`config.mk`:
```
export PLATFORM = ihp-sg13g2
export DESIGN_NAME = pipelined_ripple_adder
export DESIGN_NICKNAME = d
export VERILOG_FILES = /design/src/rtl/pipelined_ripple_adder.sv
export SDC_FILE = /design/constraint.sdc
export NUM_CORES = 1
export LEC_CHECK = 0
export ABC_AREA = 0
export BUFFER_PORTS_ARGS = -buffer_cell sg13g2_buf_2
export CAP_MARGIN = 20
export CORE_AREA = 20 20 201 204
export DETAILED_ROUTE_END_ITERATION = 16
export DIE_AREA = 0 0 221 224
export PLACE_DENSITY = 0.8
export RECOVER_POWER = 50
export SYNTH_ARGS = -nofsm -noshare
export SYNTH_HDL_FRONTEND = slang
export SYNTH_SLANG_ARGS = --single-unit
```
`constraint.sdc`:
```
create_clock -name clk -period 1.5 [get_ports clk]
set_clock_uncertainty 0.15 [all_clocks]
set_input_delay 0.45 -clock clk [delete_from_list [all_inputs] [get_ports clk]]
set_output_delay 0.45 -clock clk [all_outputs]
set_load 0.01 [all_outputs]
```
`src/rtl/pipelined_ripple_adder.sv`:
```
// pipelined_ripple_adder: N-bit ripple adder split into STAGES registered segments with valid/ready (ports: clk, rst, in_valid/in_ready/in1/in2/cin, out_valid/out_ready/sum/cout; ovf when PIPE_ADDER_OVF_EN is defined)
module pipelined_ripple_adder #(
  parameter int N = 32,
  parameter int STAGES = 4
) (
  input  logic         clk,
  input  logic         rst,
  input  logic         in_valid,
  output logic         in_ready,
  input  logic [N-1:0] in1,
  input  logic [N-1:0] in2,
  input  logic         cin,
  output logic         out_valid,
  input  logic         out_ready,
  output logic [N-1:0] sum,
  output logic         cout
`ifdef PIPE_ADDER_OVF_EN
  ,
  output logic         ovf
`endif
);
  localparam int W = N / STAGES;
  localparam int L = STAGES - 1;
  if (N < 1 || STAGES < 1 || STAGES > N || N % STAGES != 0) begin : g_bad
    $error("pipelined_ripple_adder: need N >= 1, 1 <= STAGES <= N, N %% STAGES == 0");
  end
  logic adv;
  logic [STAGES-1:0] v, c, pv, pc, co;
  logic [N-1:0] a [STAGES];
  logic [N-1:0] b [STAGES];
  logic [N-1:0] s [STAGES];
  logic [N-1:0] pa [STAGES];
  logic [N-1:0] pb [STAGES];
  logic [N-1:0] ps [STAGES];
  logic [N-1:0] ns [STAGES];
  assign adv = !v[L] || out_ready;
  assign pv = STAGES'({v, in_valid});
  assign pc = STAGES'({c, cin});
  for (genvar k = 0; k < STAGES; k++) begin : g_seg
    logic [W:0] seg;
    if (k == 0) begin : g_first
      assign pa[k] = in1;
      assign pb[k] = in2;
      assign ps[k] = '0;
    end else begin : g_rest
      assign pa[k] = a[k-1];
      assign pb[k] = b[k-1];
      assign ps[k] = s[k-1];
    end
    assign seg = {1'b0, pa[k][k*W +: W]} + {1'b0, pb[k][k*W +: W]} + (W+1)'(pc[k]);
    assign co[k] = seg[W];
    assign ns[k] = (ps[k] & ~(N'({W{1'b1}}) << (k*W))) | (N'(seg[W-1:0]) << (k*W));
  end
  always_ff @(posedge clk)
    if (rst) begin
      v <= '0;
      c <= '0;
      for (int i = 0; i < STAGES; i++) begin
        a[i] <= '0;
        b[i] <= '0;
        s[i] <= '0;
      end
    end else if (adv) begin
      v <= pv;
      c <= co;
      for (int i = 0; i < STAGES; i++) begin
        a[i] <= pa[i];
        b[i] <= pb[i];
        s[i] <= ns[i];
      end
    end
`ifdef PIPE_ADDER_OVF_EN
  logic ovn;
  // a^b^sum at the msb recovers the carry into bit N-1
  assign ovn = pa[L][N-1] ^ pb[L][N-1] ^ ns[L][N-1] ^ co[L];
  always_ff @(posedge clk)
    ovf <= rst ? 1'b0 : adv ? ovn : ovf;
`endif
  assign in_ready = adv;
  assign out_valid = v[L];
  assign sum = s[L];
  assign cout = c[L];
endmodule

```
`ihp-sg13g2_excerpts/config.mk`:
```
# Excerpt of ihp-sg13g2/config.mk
# The design's config.mk overrides what is set with ?=.
export DONT_USE_CELLS += \
sg13g2_lgcp_1 \
sg13g2_sighold \
sg13g2_slgcp_1 \
sg13g2_dfrbp_2
export IO_PLACER_V ?= Metal2
export IO_PLACER_H ?= Metal3
export MIN_ROUTING_LAYER    ?= Metal2
export MAX_ROUTING_LAYER    ?= Metal5
```
`ihp-sg13g2_excerpts/tech.lef`:
```
# Excerpt of ihp-sg13g2/lef/sg13g2_tech.lef
LAYER Metal2
  TYPE ROUTING ;
  DIRECTION VERTICAL ;
  PITCH 0.48 ;
  WIDTH 0.20 ;
END Metal2
LAYER Metal3
  TYPE ROUTING ;
  DIRECTION HORIZONTAL ;
  PITCH 0.42 ;
  WIDTH 0.20 ;
END Metal3
LAYER Metal4
  TYPE ROUTING ;
  DIRECTION VERTICAL ;
  PITCH 0.48 ;
  WIDTH 0.20 ;
END Metal4
LAYER Metal5
  TYPE ROUTING ;
  DIRECTION HORIZONTAL ;
  PITCH 0.42 ;
  WIDTH 0.20 ;
END Metal5
# Excerpt of ihp-sg13g2/lef/sg13g2_stdcell.lef
SITE CoreSite
  CLASS CORE ;
  SIZE 0.48 BY 3.78 ;
END CoreSite
```
`ihp-sg13g2_excerpts/setRC.tcl`:
```
# Excerpt of ihp-sg13g2/setRC.tcl
# Resistance in kohm and capacitance in pF, per um of wire. Final timing uses extracted values instead.
set_layer_rc -layer Metal2 -resistance 2.53519E-03 -capacitance 1.69121E-04
set_layer_rc -layer Metal3 -resistance 1.54329E-03 -capacitance 1.82832E-04
set_layer_rc -layer Metal4 -resistance 6.31424E-04 -capacitance 1.66454E-04
set_layer_rc -layer Metal5 -resistance 6.84051E-04 -capacitance 8.57431E-05
set_wire_rc -signal -resistance 2.07259E-03 -capacitance 1.73072E-04
set_wire_rc -clock -resistance 2.48603E-03 -capacitance 1.44812E-04
```
`ihp-sg13g2_excerpts/cells.lib`:
```
/* An excerpt, not the whole library; the values are those that the flow read. It holds, for a
   selection of cell families, the type with the most total area after synthesis of the first run.
   Some cells of the worst setup path after synthesis of the first run are included. Delay tables
   are given for some arcs of that path, cut to the rows and columns near its slews and loads. Where
   several tables fit an arc's edges, the slowest sets its delay; tables that set no delay on this
   path are left out. Other cells, attributes and tables are omitted. */
/* ihp-sg13g2/lib/sg13g2_stdcell_typ_1p20V_25C.lib */
library (sg13g2_stdcell_typ_1p20V_25C) {
  delay_model : table_lookup;
  capacitive_load_unit (1,pf);
  leakage_power_unit : "1pW";
  time_unit : "1ns";
  voltage_unit : "1V";
  nom_temperature : 25;
  nom_voltage : 1.2;
  operating_conditions (sg13g2_stdcell_typ_1p20V_25C) {
    process : 1;
    temperature : 25;
    voltage : 1.2;
  }
  lu_table_template (TIMING_DELAY_7x7ds1) {
    variable_1 : input_net_transition;
    variable_2 : total_output_net_capacitance;
  }
  cell (sg13g2_a21oi_1) {
    area : 9.072;
    cell_leakage_power : 114.477;
    pin (Y) {
      direction : "output";
      function : "!((A1*A2)+B1)";
      timing () {
        related_pin : "A2";
        timing_sense : negative_unate;
        timing_type : combinational;
        cell_fall (TIMING_DELAY_7x7ds1) {
          index_1 ("0.0186, 0.0966");
          index_2 ("0.001, 0.0234");
          values ( \
            "0.0437264, 0.138243", \
            "0.0725252, 0.175583" \
          );
        }
      }
    }
    pin (A1) {
      direction : "input";
      capacitance : 0.00301392;
      rise_capacitance : 0.00298592;
      fall_capacitance : 0.00304192;
    }
    pin (A2) {
      direction : "input";
      capacitance : 0.00304949;
      rise_capacitance : 0.00309582;
      fall_capacitance : 0.00300316;
    }
    pin (B1) {
      direction : "input";
      capacitance : 0.00287829;
      rise_capacitance : 0.0029488;
      fall_capacitance : 0.00280779;
    }
  }
  cell (sg13g2_and4_1) {
    area : 14.5152;
    pin (X) {
      direction : "output";
      function : "(A*B*C*D)";
      timing () {
        related_pin : "C";
        timing_sense : positive_unate;
        timing_type : combinational;
        cell_rise (TIMING_DELAY_7x7ds1) {
          index_1 ("0.0186, 0.0966, 0.174");
          index_2 ("0.001, 0.0234");
          values ( \
            "0.135677, 0.218892", \
            "0.163985, 0.247489", \
            "0.185561, 0.270213" \
          );
        }
      }
    }
    pin (A) {
      direction : "input";
      capacitance : 0.00236977;
      rise_capacitance : 0.0023564;
      fall_capacitance : 0.00238314;
    }
    pin (B) {
      direction : "input";
      capacitance : 0.00249579;
      rise_capacitance : 0.00253026;
      fall_capacitance : 0.00246131;
    }
    pin (C) {
      direction : "input";
      capacitance : 0.00249119;
      rise_capacitance : 0.00253497;
      fall_capacitance : 0.00244741;
    }
    pin (D) {
      direction : "input";
      capacitance : 0.00249915;
      rise_capacitance : 0.00255237;
      fall_capacitance : 0.00244592;
    }
  }
  cell (sg13g2_buf_2) {
    area : 9.072;
    pin (X) {
      direction : "output";
      function : "A";
      timing () {
        related_pin : "A";
        timing_sense : positive_unate;
        timing_type : combinational;
        cell_fall (TIMING_DELAY_7x7ds1) {
          index_1 ("0.0186, 0.0966");
          index_2 ("0.001, 0.0468, 0.078");
          values ( \
            "0.0610477, 0.122568, 0.157706", \
            "0.0973287, 0.160149, 0.195372" \
          );
        }
      }
    }
    pin (A) {
      direction : "input";
      capacitance : 0.00261926;
      rise_capacitance : 0.002663;
      fall_capacitance : 0.00257552;
    }
  }
  cell (sg13g2_buf_4) {
    area : 14.5152;
    pin (X) {
      direction : "output";
      function : "A";
      timing () {
        related_pin : "A";
        timing_sense : positive_unate;
        timing_type : combinational;
        cell_rise (TIMING_DELAY_7x7ds1) {
          index_1 ("0.0186, 0.0966");
          index_2 ("0.001, 0.0936");
          values ( \
            "0.0708627, 0.146472", \
            "0.112562, 0.189354" \
          );
        }
      }
    }
    pin (A) {
      direction : "input";
      capacitance : 0.00370215;
      rise_capacitance : 0.0038592;
      fall_capacitance : 0.00354511;
    }
  }
  cell (sg13g2_dfrbpq_1) {
    area : 48.9888;
    cell_leakage_power : 510.516;
    pin (Q) {
      direction : "output";
      function : "IQ";
    }
    pin (CLK) {
      direction : "input";
      capacitance : 0.00276968;
      rise_capacitance : 0.00296935;
      fall_capacitance : 0.00253673;
    }
    pin (D) {
      direction : "input";
      capacitance : 0.00141962;
      rise_capacitance : 0.00140953;
      fall_capacitance : 0.00142972;
    }
    pin (RESET_B) {
      direction : "input";
      capacitance : 0.00508666;
      rise_capacitance : 0.00509659;
      fall_capacitance : 0.00507838;
    }
    ff (IQ,IQN) {
      clear : "RESET_B'";
      clocked_on : "CLK";
      next_state : "D";
    }
  }
  cell (sg13g2_mux2_1) {
    area : 18.144;
    pin (X) {
      direction : "output";
      function : "(!S*A0)+(S*A1)";
      timing () {
        related_pin : "S";
        timing_sense : negative_unate;
        timing_type : combinational;
        when : "(A0 * !A1)";
        cell_fall (TIMING_DELAY_7x7ds1) {
          index_1 ("0.0186, 0.0966, 0.174");
          index_2 ("0.001, 0.0234");
          values ( \
            "0.138607, 0.204684", \
            "0.171992, 0.237997", \
            "0.193266, 0.259153" \
          );
        }
      }
    }
    pin (A0) {
      direction : "input";
      capacitance : 0.00278055;
      rise_capacitance : 0.00282301;
      fall_capacitance : 0.00273808;
    }
    pin (A1) {
      direction : "input";
      capacitance : 0.00288461;
      rise_capacitance : 0.0029269;
      fall_capacitance : 0.00284232;
    }
    pin (S) {
      direction : "input";
      capacitance : 0.00505031;
      rise_capacitance : 0.00509659;
      fall_capacitance : 0.00500403;
    }
  }
  cell (sg13g2_nand2_1) {
    area : 7.2576;
    cell_leakage_power : 81.2456;
    pin (Y) {
      direction : "output";
      function : "!(A*B)";
    }
    pin (A) {
      direction : "input";
      capacitance : 0.00288593;
      rise_capacitance : 0.00292764;
      fall_capacitance : 0.00284422;
    }
    pin (B) {
      direction : "input";
      capacitance : 0.00297812;
      rise_capacitance : 0.00309603;
      fall_capacitance : 0.0028602;
    }
  }
  cell (sg13g2_nand4_1) {
    area : 10.8864;
    pin (Y) {
      direction : "output";
      function : "!(A*B*C*D)";
      timing () {
        related_pin : "D";
        timing_sense : negative_unate;
        timing_type : combinational;
        cell_rise (TIMING_DELAY_7x7ds1) {
          index_1 ("0.0186, 0.0966");
          index_2 ("0.001, 0.0234, 0.039");
          values ( \
            "0.0341768, 0.100116, 0.144279", \
            "0.0675785, 0.143957, 0.188561" \
          );
        }
      }
    }
    pin (A) {
      direction : "input";
      capacitance : 0.00287103;
      rise_capacitance : 0.00290247;
      fall_capacitance : 0.00283958;
    }
    pin (B) {
      direction : "input";
      capacitance : 0.00301034;
      rise_capacitance : 0.00310698;
      fall_capacitance : 0.00291369;
    }
    pin (C) {
      direction : "input";
      capacitance : 0.00302907;
      rise_capacitance : 0.00313842;
      fall_capacitance : 0.00291972;
    }
    pin (D) {
      direction : "input";
      capacitance : 0.00299934;
      rise_capacitance : 0.00312127;
      fall_capacitance : 0.00287742;
    }
  }
  cell (sg13g2_or3_1) {
    area : 12.7008;
    pin (X) {
      direction : "output";
      function : "(A+B+C)";
      timing () {
        related_pin : "B";
        timing_sense : positive_unate;
        timing_type : combinational;
        cell_fall (TIMING_DELAY_7x7ds1) {
          index_1 ("0.0186, 0.0966");
          index_2 ("0.001, 0.0234, 0.039");
          values ( \
            "0.128107, 0.203094, 0.240933", \
            "0.156272, 0.231527, 0.269774" \
          );
        }
      }
    }
    pin (A) {
      direction : "input";
      capacitance : 0.00259423;
      rise_capacitance : 0.00260481;
      fall_capacitance : 0.00258366;
    }
    pin (B) {
      direction : "input";
      capacitance : 0.00252763;
      rise_capacitance : 0.00256438;
      fall_capacitance : 0.00249088;
    }
    pin (C) {
      direction : "input";
      capacitance : 0.00240308;
      rise_capacitance : 0.00249939;
      fall_capacitance : 0.00230678;
    }
  }
}
```
# The excerpt's cells in the synthesized netlist of the first run
# synth_cell_usage
cell,n,total_area_um2
dfrbpq_1,184,9013.9
nand2_1,316,2293.4
a21oi_1,175,1587.6
buf_2,22,199.6
mux2_1,8,145.2
and4_1,8,116.1
nand4_1,8,87.1
or3_1,4,50.8
buf_4,2,29.0
types not in the excerpt (22),333,3481.7
total,1060,17004.4

# Worst setup path after synthesis of the first run, arc by arc
# No wires, ideal clock.
# synth_path_start
kind,input-to-reg
input_arrival_ns,0.4500
# synth_arcs
cell,arc,edge_in_out,input_slew_ns,output_load_pF,cell_delay_ns
a21oi_1,A2->Y,rise->fall,0.0000,0.0025,0.0430
or3_1,B->X,fall->fall,0.0334,0.0026,0.1387
buf_2,A->X,fall->fall,0.0330,0.0143,0.0857
nand4_1,D->Y,fall->rise,0.0354,0.0025,0.0460
and4_1,C->X,rise->rise,0.0413,0.0039,0.1545
buf_4,A->X,rise->rise,0.0424,0.0220,0.1008
mux2_1,S->X,rise->fall,0.0400,0.0030,0.1538
a21oi_1,A1->Y,fall->rise,0.0359,0.0014,0.0550
# synth_capture
t_arrival_ns,1.2276
t_required_ns,1.2264
path_slack_ns,-0.0012

==> summary.txt, run 1 <==
Die
  – Initial Utilization: 0.5303
  – Chip height: 224 µm
  – Die X: between 200 and 250 µm
  – IO Pins: 104
  – Die ar.: slightly below 0.05 mm²
  – Rows: 47
  – Core area: 0.03206 mm²
  – Tapcells inserted: 0

Final layout
  – N_diodes: 0
  – Final design utilization: 0.6644
  – Area grow syn2layout: 25.28%
  – Final nets: between 1.5k and 2k
  – Layout cell share with drive strength beyond 1: 0.1423
  – Final instance area: 0.02130 mm²
  – Fin cells: ~1.4k

Route
  – WL/cell: 20.97 µm
  – Vias per cell: around 5.3
  – Final WL: 30.37 mm
  – Via count: 7713
  – Antenna viol nets, final: 0
  – DRT Pass-1 Iters: 4
  – Iter 0 DRT Violations: 293
  – DRC: 0

Worst hold path
  – Worst Hold Path EP: b[0][16]$_SDFFCE_PN0P_
  – Hold Crit Start: in2[16]
  – Tightest Hold Check Type: input port to register
  – Hold path cells: 3

Setup path
  – Worst Setup End Kind: output port
  – CP Launch Type: register
  – Top delay family on crit path: buffers and inverters
  – Crit path max fanout: 4
  – R2R depth: 6
  – Crit path top cell by count: buf_8
  – Setup CP Type: register to output port
  – RR Endpoint: s[0][127]$_SDFFCE_PN0P_
  – Worst EP arrival: 0.87 ns
  – CP cell instances: nor2b_2 -> inv_4 -> buf_8 -> buf_8
  – FF-to-FF Start: a[0][88]$_SDFFCE_PN0P_
  – WP buf/inv: 3
  – CP max stage delay: between 0.15 and 0.2 ns
  – FF-to-FF setup slack: 0.08 ns
  – CP required: about 0.90 ns
  – Worst path slowest cell: dfrbpq_1

CTS
  – CTS H-Tree Depth: 5
  – Root Buffer: buf_8
  – Reg clk slew, reported paths: 0.03 ns
  – CTS buffer count: between 40 and 50
  – CTS Hold Bufs: 0
  – TritonCTS Sinks: ~180
  – CTS tree: built
  – Skew-Pair Late Insertion Delay: around 0.37 ns
  – CTS max path bufs: 3

Synthesis
  – Top cells by area, synth: dfrbpq_1 (53%), nand2_1 (13%), a21oi_1 (9.3%)
  – Seq/Total Area, Yosys: 0.5301
  – Simple-Gate Fraction of Synth Area: 0.2139
  – Syn Area/Cell: 16.04 µm²
  – Mapped cell area: 0.01700 mm²
  – Share of the synthesized area in the top cell type: 0.5301
  – Synthesized instance count: approximately 1.1k
  – Commonest cells in the netlist: nand2_1 (316), dfrbpq_1 (184), a21oi_1 (175)
  – YS warnings: 1
  – Count leader, synth: nand2_1
  – Proportion of synthesized area in mux cells: 0.008536
  – Synth cell types: 31
  – Post-synthesis compound-gate area fraction: 0.1403
  – Register bit total from synthesis: 184
  – Leading area contributor after synthesis: dfrbpq_1
  – Xor/xnor share of the synthesized area: 0.04780
  – Largest family of logic cells by synthesized area: simple AND/OR/NAND/NOR gates
  – Synth Flop Type: dfrbpq_1

STA
  – Minimum clock period: 1.472 ns
  – Setup violators final: 0
  – Max-fanout violation count: 1
  – Max-slew violations: 0
  – Peak Freq: 679.6 MHz
  – Unrepaired setup endpoints after global routing: true
  – Worst Tran Pin Value: 0.2848 ns
  – Setup Total Neg Slack: 0 ns
  – Hold_ws: 0.1031 ns
  – Tcrit/Tclk final: 0.9810
  – Fin. Hold Viols: 0
  – Slew margin rel.: 0.8864

Global route
  – Pin count of the biggest net entering global routing: 17
  – Initial antenna violation count: 0
  – Overall Global Routing Usage: 0.08293
  – First-pass GRT wire length: 49.64 mm
  – Vias in the first global route: around 8.1k
  – Grt ovf: 0

Run status
  – Failing checks: fanout limit
  – Outcome: complete, but fails checks

Placed design
  – Cells after DPL: around 1.4k
  – DP HPWL: around 23 mm
  – PortBufs: 103
  – Routability cong.: ~0.5
  – Placed cell area: 0.01969 mm²

Pwr
  – Power Density: 585.3 mW/mm²
  – Clock network fraction of total power: 0.379
  – NetSw: 2.034 mW
  – P_leak: 798.7 nW
  – Sw Share: 0.1631
  – Cell-internal power: 10.43 mW
  – Sequential power share: 0.567
  – Logic pwr share: 0.055
  – Peak supply drop: 11.71 mV

Job
  – Max-cap violation count: 0
## per-layer routing
layer	vias up	GRT usage	wire length, µm
Metal1	4266	-	-
Metal3	107	0.1244	12590
Metal4	2	0	564
Metal2	3338	0.2166	17180
Metal5	-	0	41
## through the flow
step / power (mW) / setup WS [ns]
6_report: 12.47 / 0.02845
5_1_grt: 12.85 / -0.02893
4_1_cts: 12.52 / 0.003785
3_5_place_dp: 7.791 / -0.1373
3_3_place_gp: 7.758 / -0.08901
2_1_floorplan: 7.556 / 0.002773
## power by group through the flow
stage          registers, mW  clock network, mW  logic [mW]
3_3_place_gp            7.12                  0       0.643
2_1_floorplan           7.08                  0       0.471
5_1_grt                 7.09               4.99       0.772
6_report                7.07               4.72       0.680
3_5_place_dp            7.12                  0       0.666
4_1_cts                 7.07               4.77       0.675
## tightest hold or removal path: cells and delay by family
family	cells	cell delay [ns]
compound gates	1	0.05
buf+inv	1	0.06
simple gates	1	0.03
## cells in the final DEF (no fill, tap or decap), drive strengths merged
master,instances
nand2,323
buf,287
dfrbpq,184
tiehi,184
a21oi,181
nor2,43
xnor2,41
o21ai,39
inv,27
and2,24
xor2,15
nor3,12
nand3,12
a221oi,12
or4,12
a21o,11
nand4,8
and4,8
mux2,8
a22oi,4
or3,4
nor4,4
nand2b,4
nor2b,1
## repair_timing
action | CTS | global route
setup buffers | 2 | 3
resized for setup | 3 | 3
gates cloned | 0 | 0
endpoints found under the setup margin | 1 | 9
endpoints found under the hold margin | 0 | 0
## area by class of cell
cell class / instances / area (µm²)
Clock buffer: 49 / 1504
Clock inverter: 8 / 43.55
Fill cell: 1609 / 10760
Inverter: 19 / 108.9
Multi-Input combinational cell: 766 / 6982
Sequential cell: 184 / 9014
Tie cell: 184 / 1335
Timing Repair Buffer: 238 / 2315
## registers in the layout (all words and copies together) (netlist names)
name and flops:
s 80, c 4, v 4, a 48, b 48
## cells by family after synthesis
kind of cell | count (synthesis)
XOR/XNOR | 56
flip-flops | 184
multiplexers | 8
buffers and inverters | 109
AND/OR/NAND/NOR | 455
other | 1
AO/OA/AOI/OAI | 247
## worst max-delay path by stage
stage	depth (start not counted)	slack, ns	end	from
after floorplan	8	0.003	s[0][7]$_SDFFCE_PN0P_	in2[0]
after global placement	7	-0.09	s[0][7]$_SDFFCE_PN0P_	in2[0]
after detailed placement	7	-0.14	s[0][7]$_SDFFCE_PN0P_	in2[0]
after CTS	4	0.004	in_ready	v[3]$_SDFFE_PP0P_
after global routing	4	-0.03	in_ready	v[3]$_SDFFE_PP0P_
final	4	0.03	in_ready	v[3]$_SDFFE_PP0P_
No activity file was read; power rests on OpenSTA's default activity.
==> run 2: changes to the inputs <==
- GPL_TIMING_DRIVEN: default -> 0
==> summary.txt, run 2 (synthesis gave the netlist of run 1 again) <==
Die
  – Rows: 47
  – Die X: 221 µm
  – Tapcells inserted: 0
  – Die ar.: 0.04950 mm²
  – Core area: 0.03206 mm²
  – Initial Utilization: 0.5303
  – IO Pins: ~100
  – Chip height: 224 µm

CTS
  – TritonCTS Sinks: ~180
  – CTS max path bufs: 3
  – Root Buffer: buf_8
  – CTS buffer count: 49
  – Reg clk slew, reported paths: 0.03 ns
  – Skew-Pair Late Insertion Delay: 0.38 ns
  – CTS H-Tree Depth: 5
  – CTS tree: built

Final layout
  – Area of the multi-input gates: 0.007009 mm²
  – Commonest non-fill, non-tap cell in the layout: nand2_1
  – Fin cells: 1478
  – Top reg by flops: s
  – Layout cell share with drive strength beyond 1: 0.1759
  – Most frequent cells in the layout: nand2_1 (314), dfrbpq_1 (184), tiehi (184), a21oi_1 (172), buf_2 (131)
  – Filler cell count: roughly 1.5k
  – Register area: roughly 0.009 mm²
  – Largest regs: s: 80 flops, a: 48 flops, b: 48 flops
  – Final nets: between 1.5k and 2k
  – Final design utilization: 0.6902
  – Area grow syn2layout: 30.14%
  – N_diodes: 0
  – Max reg flops: 80

Route
  – DRT Pass-1 Iters: 5
  – Vias per cell: about 5.7
  – Antenna viol nets, final: 0
  – Final WL: 39.41 mm
  – DRC: 0
  – WL/cell: 26.66 µm
  – Iter 0 DRT Violations: 495
  – Via count: 8444

Placed design
  – Routability cong.: 0.4943
  – Cells after DPL: 1404
  – DP HPWL: 29.73 mm
  – DP Worst Slack: -0.8328 ns
  – PortBufs: 100

STA
  – Slew margin rel.: 0.8656
  – Peak Freq: 642.4 MHz
  – Minimum clock period: between 1.5 and 2 ns
  – Tcrit/Tclk final: 1.038
  – Slack of the critical path: -0.05677 ns
  – Max-fanout violation count: 1
  – Max-slew violations: 0
  – Fin. Hold Viols: 0
  – Worst Tran Pin Value: 0.3369 ns
  – Unrepaired setup endpoints after global routing: true
  – Setup Total Neg Slack: -0.05677 ns
  – Setup violators final: 1

Setup path
  – FF-to-FF Start: v[3]$_SDFFE_PP0P_
  – CP Launch Type: register
  – CP required: around 0.90 ns
  – Worst EP arrival: 0.96 ns
  – Crit path max fanout: 5
  – Setup CP Type: register to output port
  – Worst setup path start: v[3]$_SDFFE_PP0P_
  – Worst Setup End Kind: output port

Job
  – Max-cap violation count: 0

Global route
  – Vias in the first global route: around 8.5k
  – First-pass GRT wire length: about 60 mm
  – Pin count of the biggest net entering global routing: 17
  – Overall Global Routing Usage: 0.1045
  – Grt ovf: 0
  – Initial antenna violation count: 0

Pwr
  – Sw Share: 0.1698
  – Peak supply drop: 14.09 mV
  – NetSw: 2.143 mW
  – Clock network fraction of total power: 0.378
  – Cell-internal power: 10.48 mW
  – Logic pwr share: 0.063
  – P_leak: 773.3 nW
  – Sequential power share: 0.560
  – Power Density: approximately 570 mW/mm²

Run status
  – Failing checks: fanout limit, setup timing
  – Outcome: complete, but fails checks

Worst hold path
  – Hold Crit Start: in2[17]
  – Tightest Hold Check Type: input port to register
-- run 2: worst paths after layout --
| kind | to | slack, ns | depth (start not counted) |
|---|---|---|---|
| max | in_ready | -0.06 | 5 |
| min | b[0][17]$_SDFFCE_PN0P_ | 0.1 | 3 |
| min reg2reg | s[0][65]$_SDFFCE_PN0P_ | 0.14 | 2 |
| max reg2reg | s[0][126]$_SDFFCE_PN0P_ | 0.02 | 12 |
-- run 2: metal layers --
layer / wire length [µm] / up-vias / global-route usage / part of all wire
Metal5: 8 / - / 0 / 0.00020
Metal4: 2182 / 2 / 0.006824 / 0.055
Metal3: 17090 / 263 / 0.1639 / 0.43
Metal2: 20130 / 3855 / 0.2570 / 0.51
Metal1: - / 4324 / - / -
-- run 2: power by group through the flow --
stage / combinational, mW / clock, mW / sequential, mW
2_1_floorplan: 0.471 / 0 / 7.08
3_3_place_gp: 0.669 / 0 / 7.10
3_5_place_dp: 0.719 / 0 / 7.11
4_1_cts: 0.748 / 4.78 / 7.06
5_1_grt: 0.876 / 5.00 / 7.08
6_report: 0.790 / 4.77 / 7.06
-- run 2: area by class of cell --
class,instances,area share
Timing Repair Buffer,180,0.09265
Tie cell,184,0.06034
Buffer,88,0.04706
Inverter,19,0.005985
Clock inverter,8,0.001968
Sequential cell,184,0.4073
Clock buffer,49,0.06797
Multi-Input combinational cell,766,0.3167
-- run 2: critical path: stages (launching register included) --
cell      delay (ns)
dfrbpq_1        0.18
nor2b_2         0.12
buf_8           0.10
inv_16          0.03
buf_16          0.07
buf_16          0.07
-- run 2: what timing repair did --
| item | in CTS | in global routing |
|---|---|---|
| gates resized for setup | 80 | 79 |
| hold endpoints to repair | 0 | 0 |
| hold buffers | 0 | 0 |
| pin swaps | 0 | 4 |
| endpoints found under the setup margin | 182 | 144 |
| setup buffers | 9 | 13 |
-- run 2: per-stage QoR --
| stage | cell area [µm²] | power [mW] | hold WS [ns] |
|---|---|---|---|
| after detailed placement | 19690 | 7.833 | 0.1332 |
| final | 22130 | 12.62 | 0.09755 |
| after floorplan | 18340 | 7.556 | 0.1164 |
| after global placement | 19250 | 7.773 | 0.1280 |
| after CTS | 21770 | 12.58 | 0.07436 |
| after global routing | 22130 | 12.95 | 0.07106 |
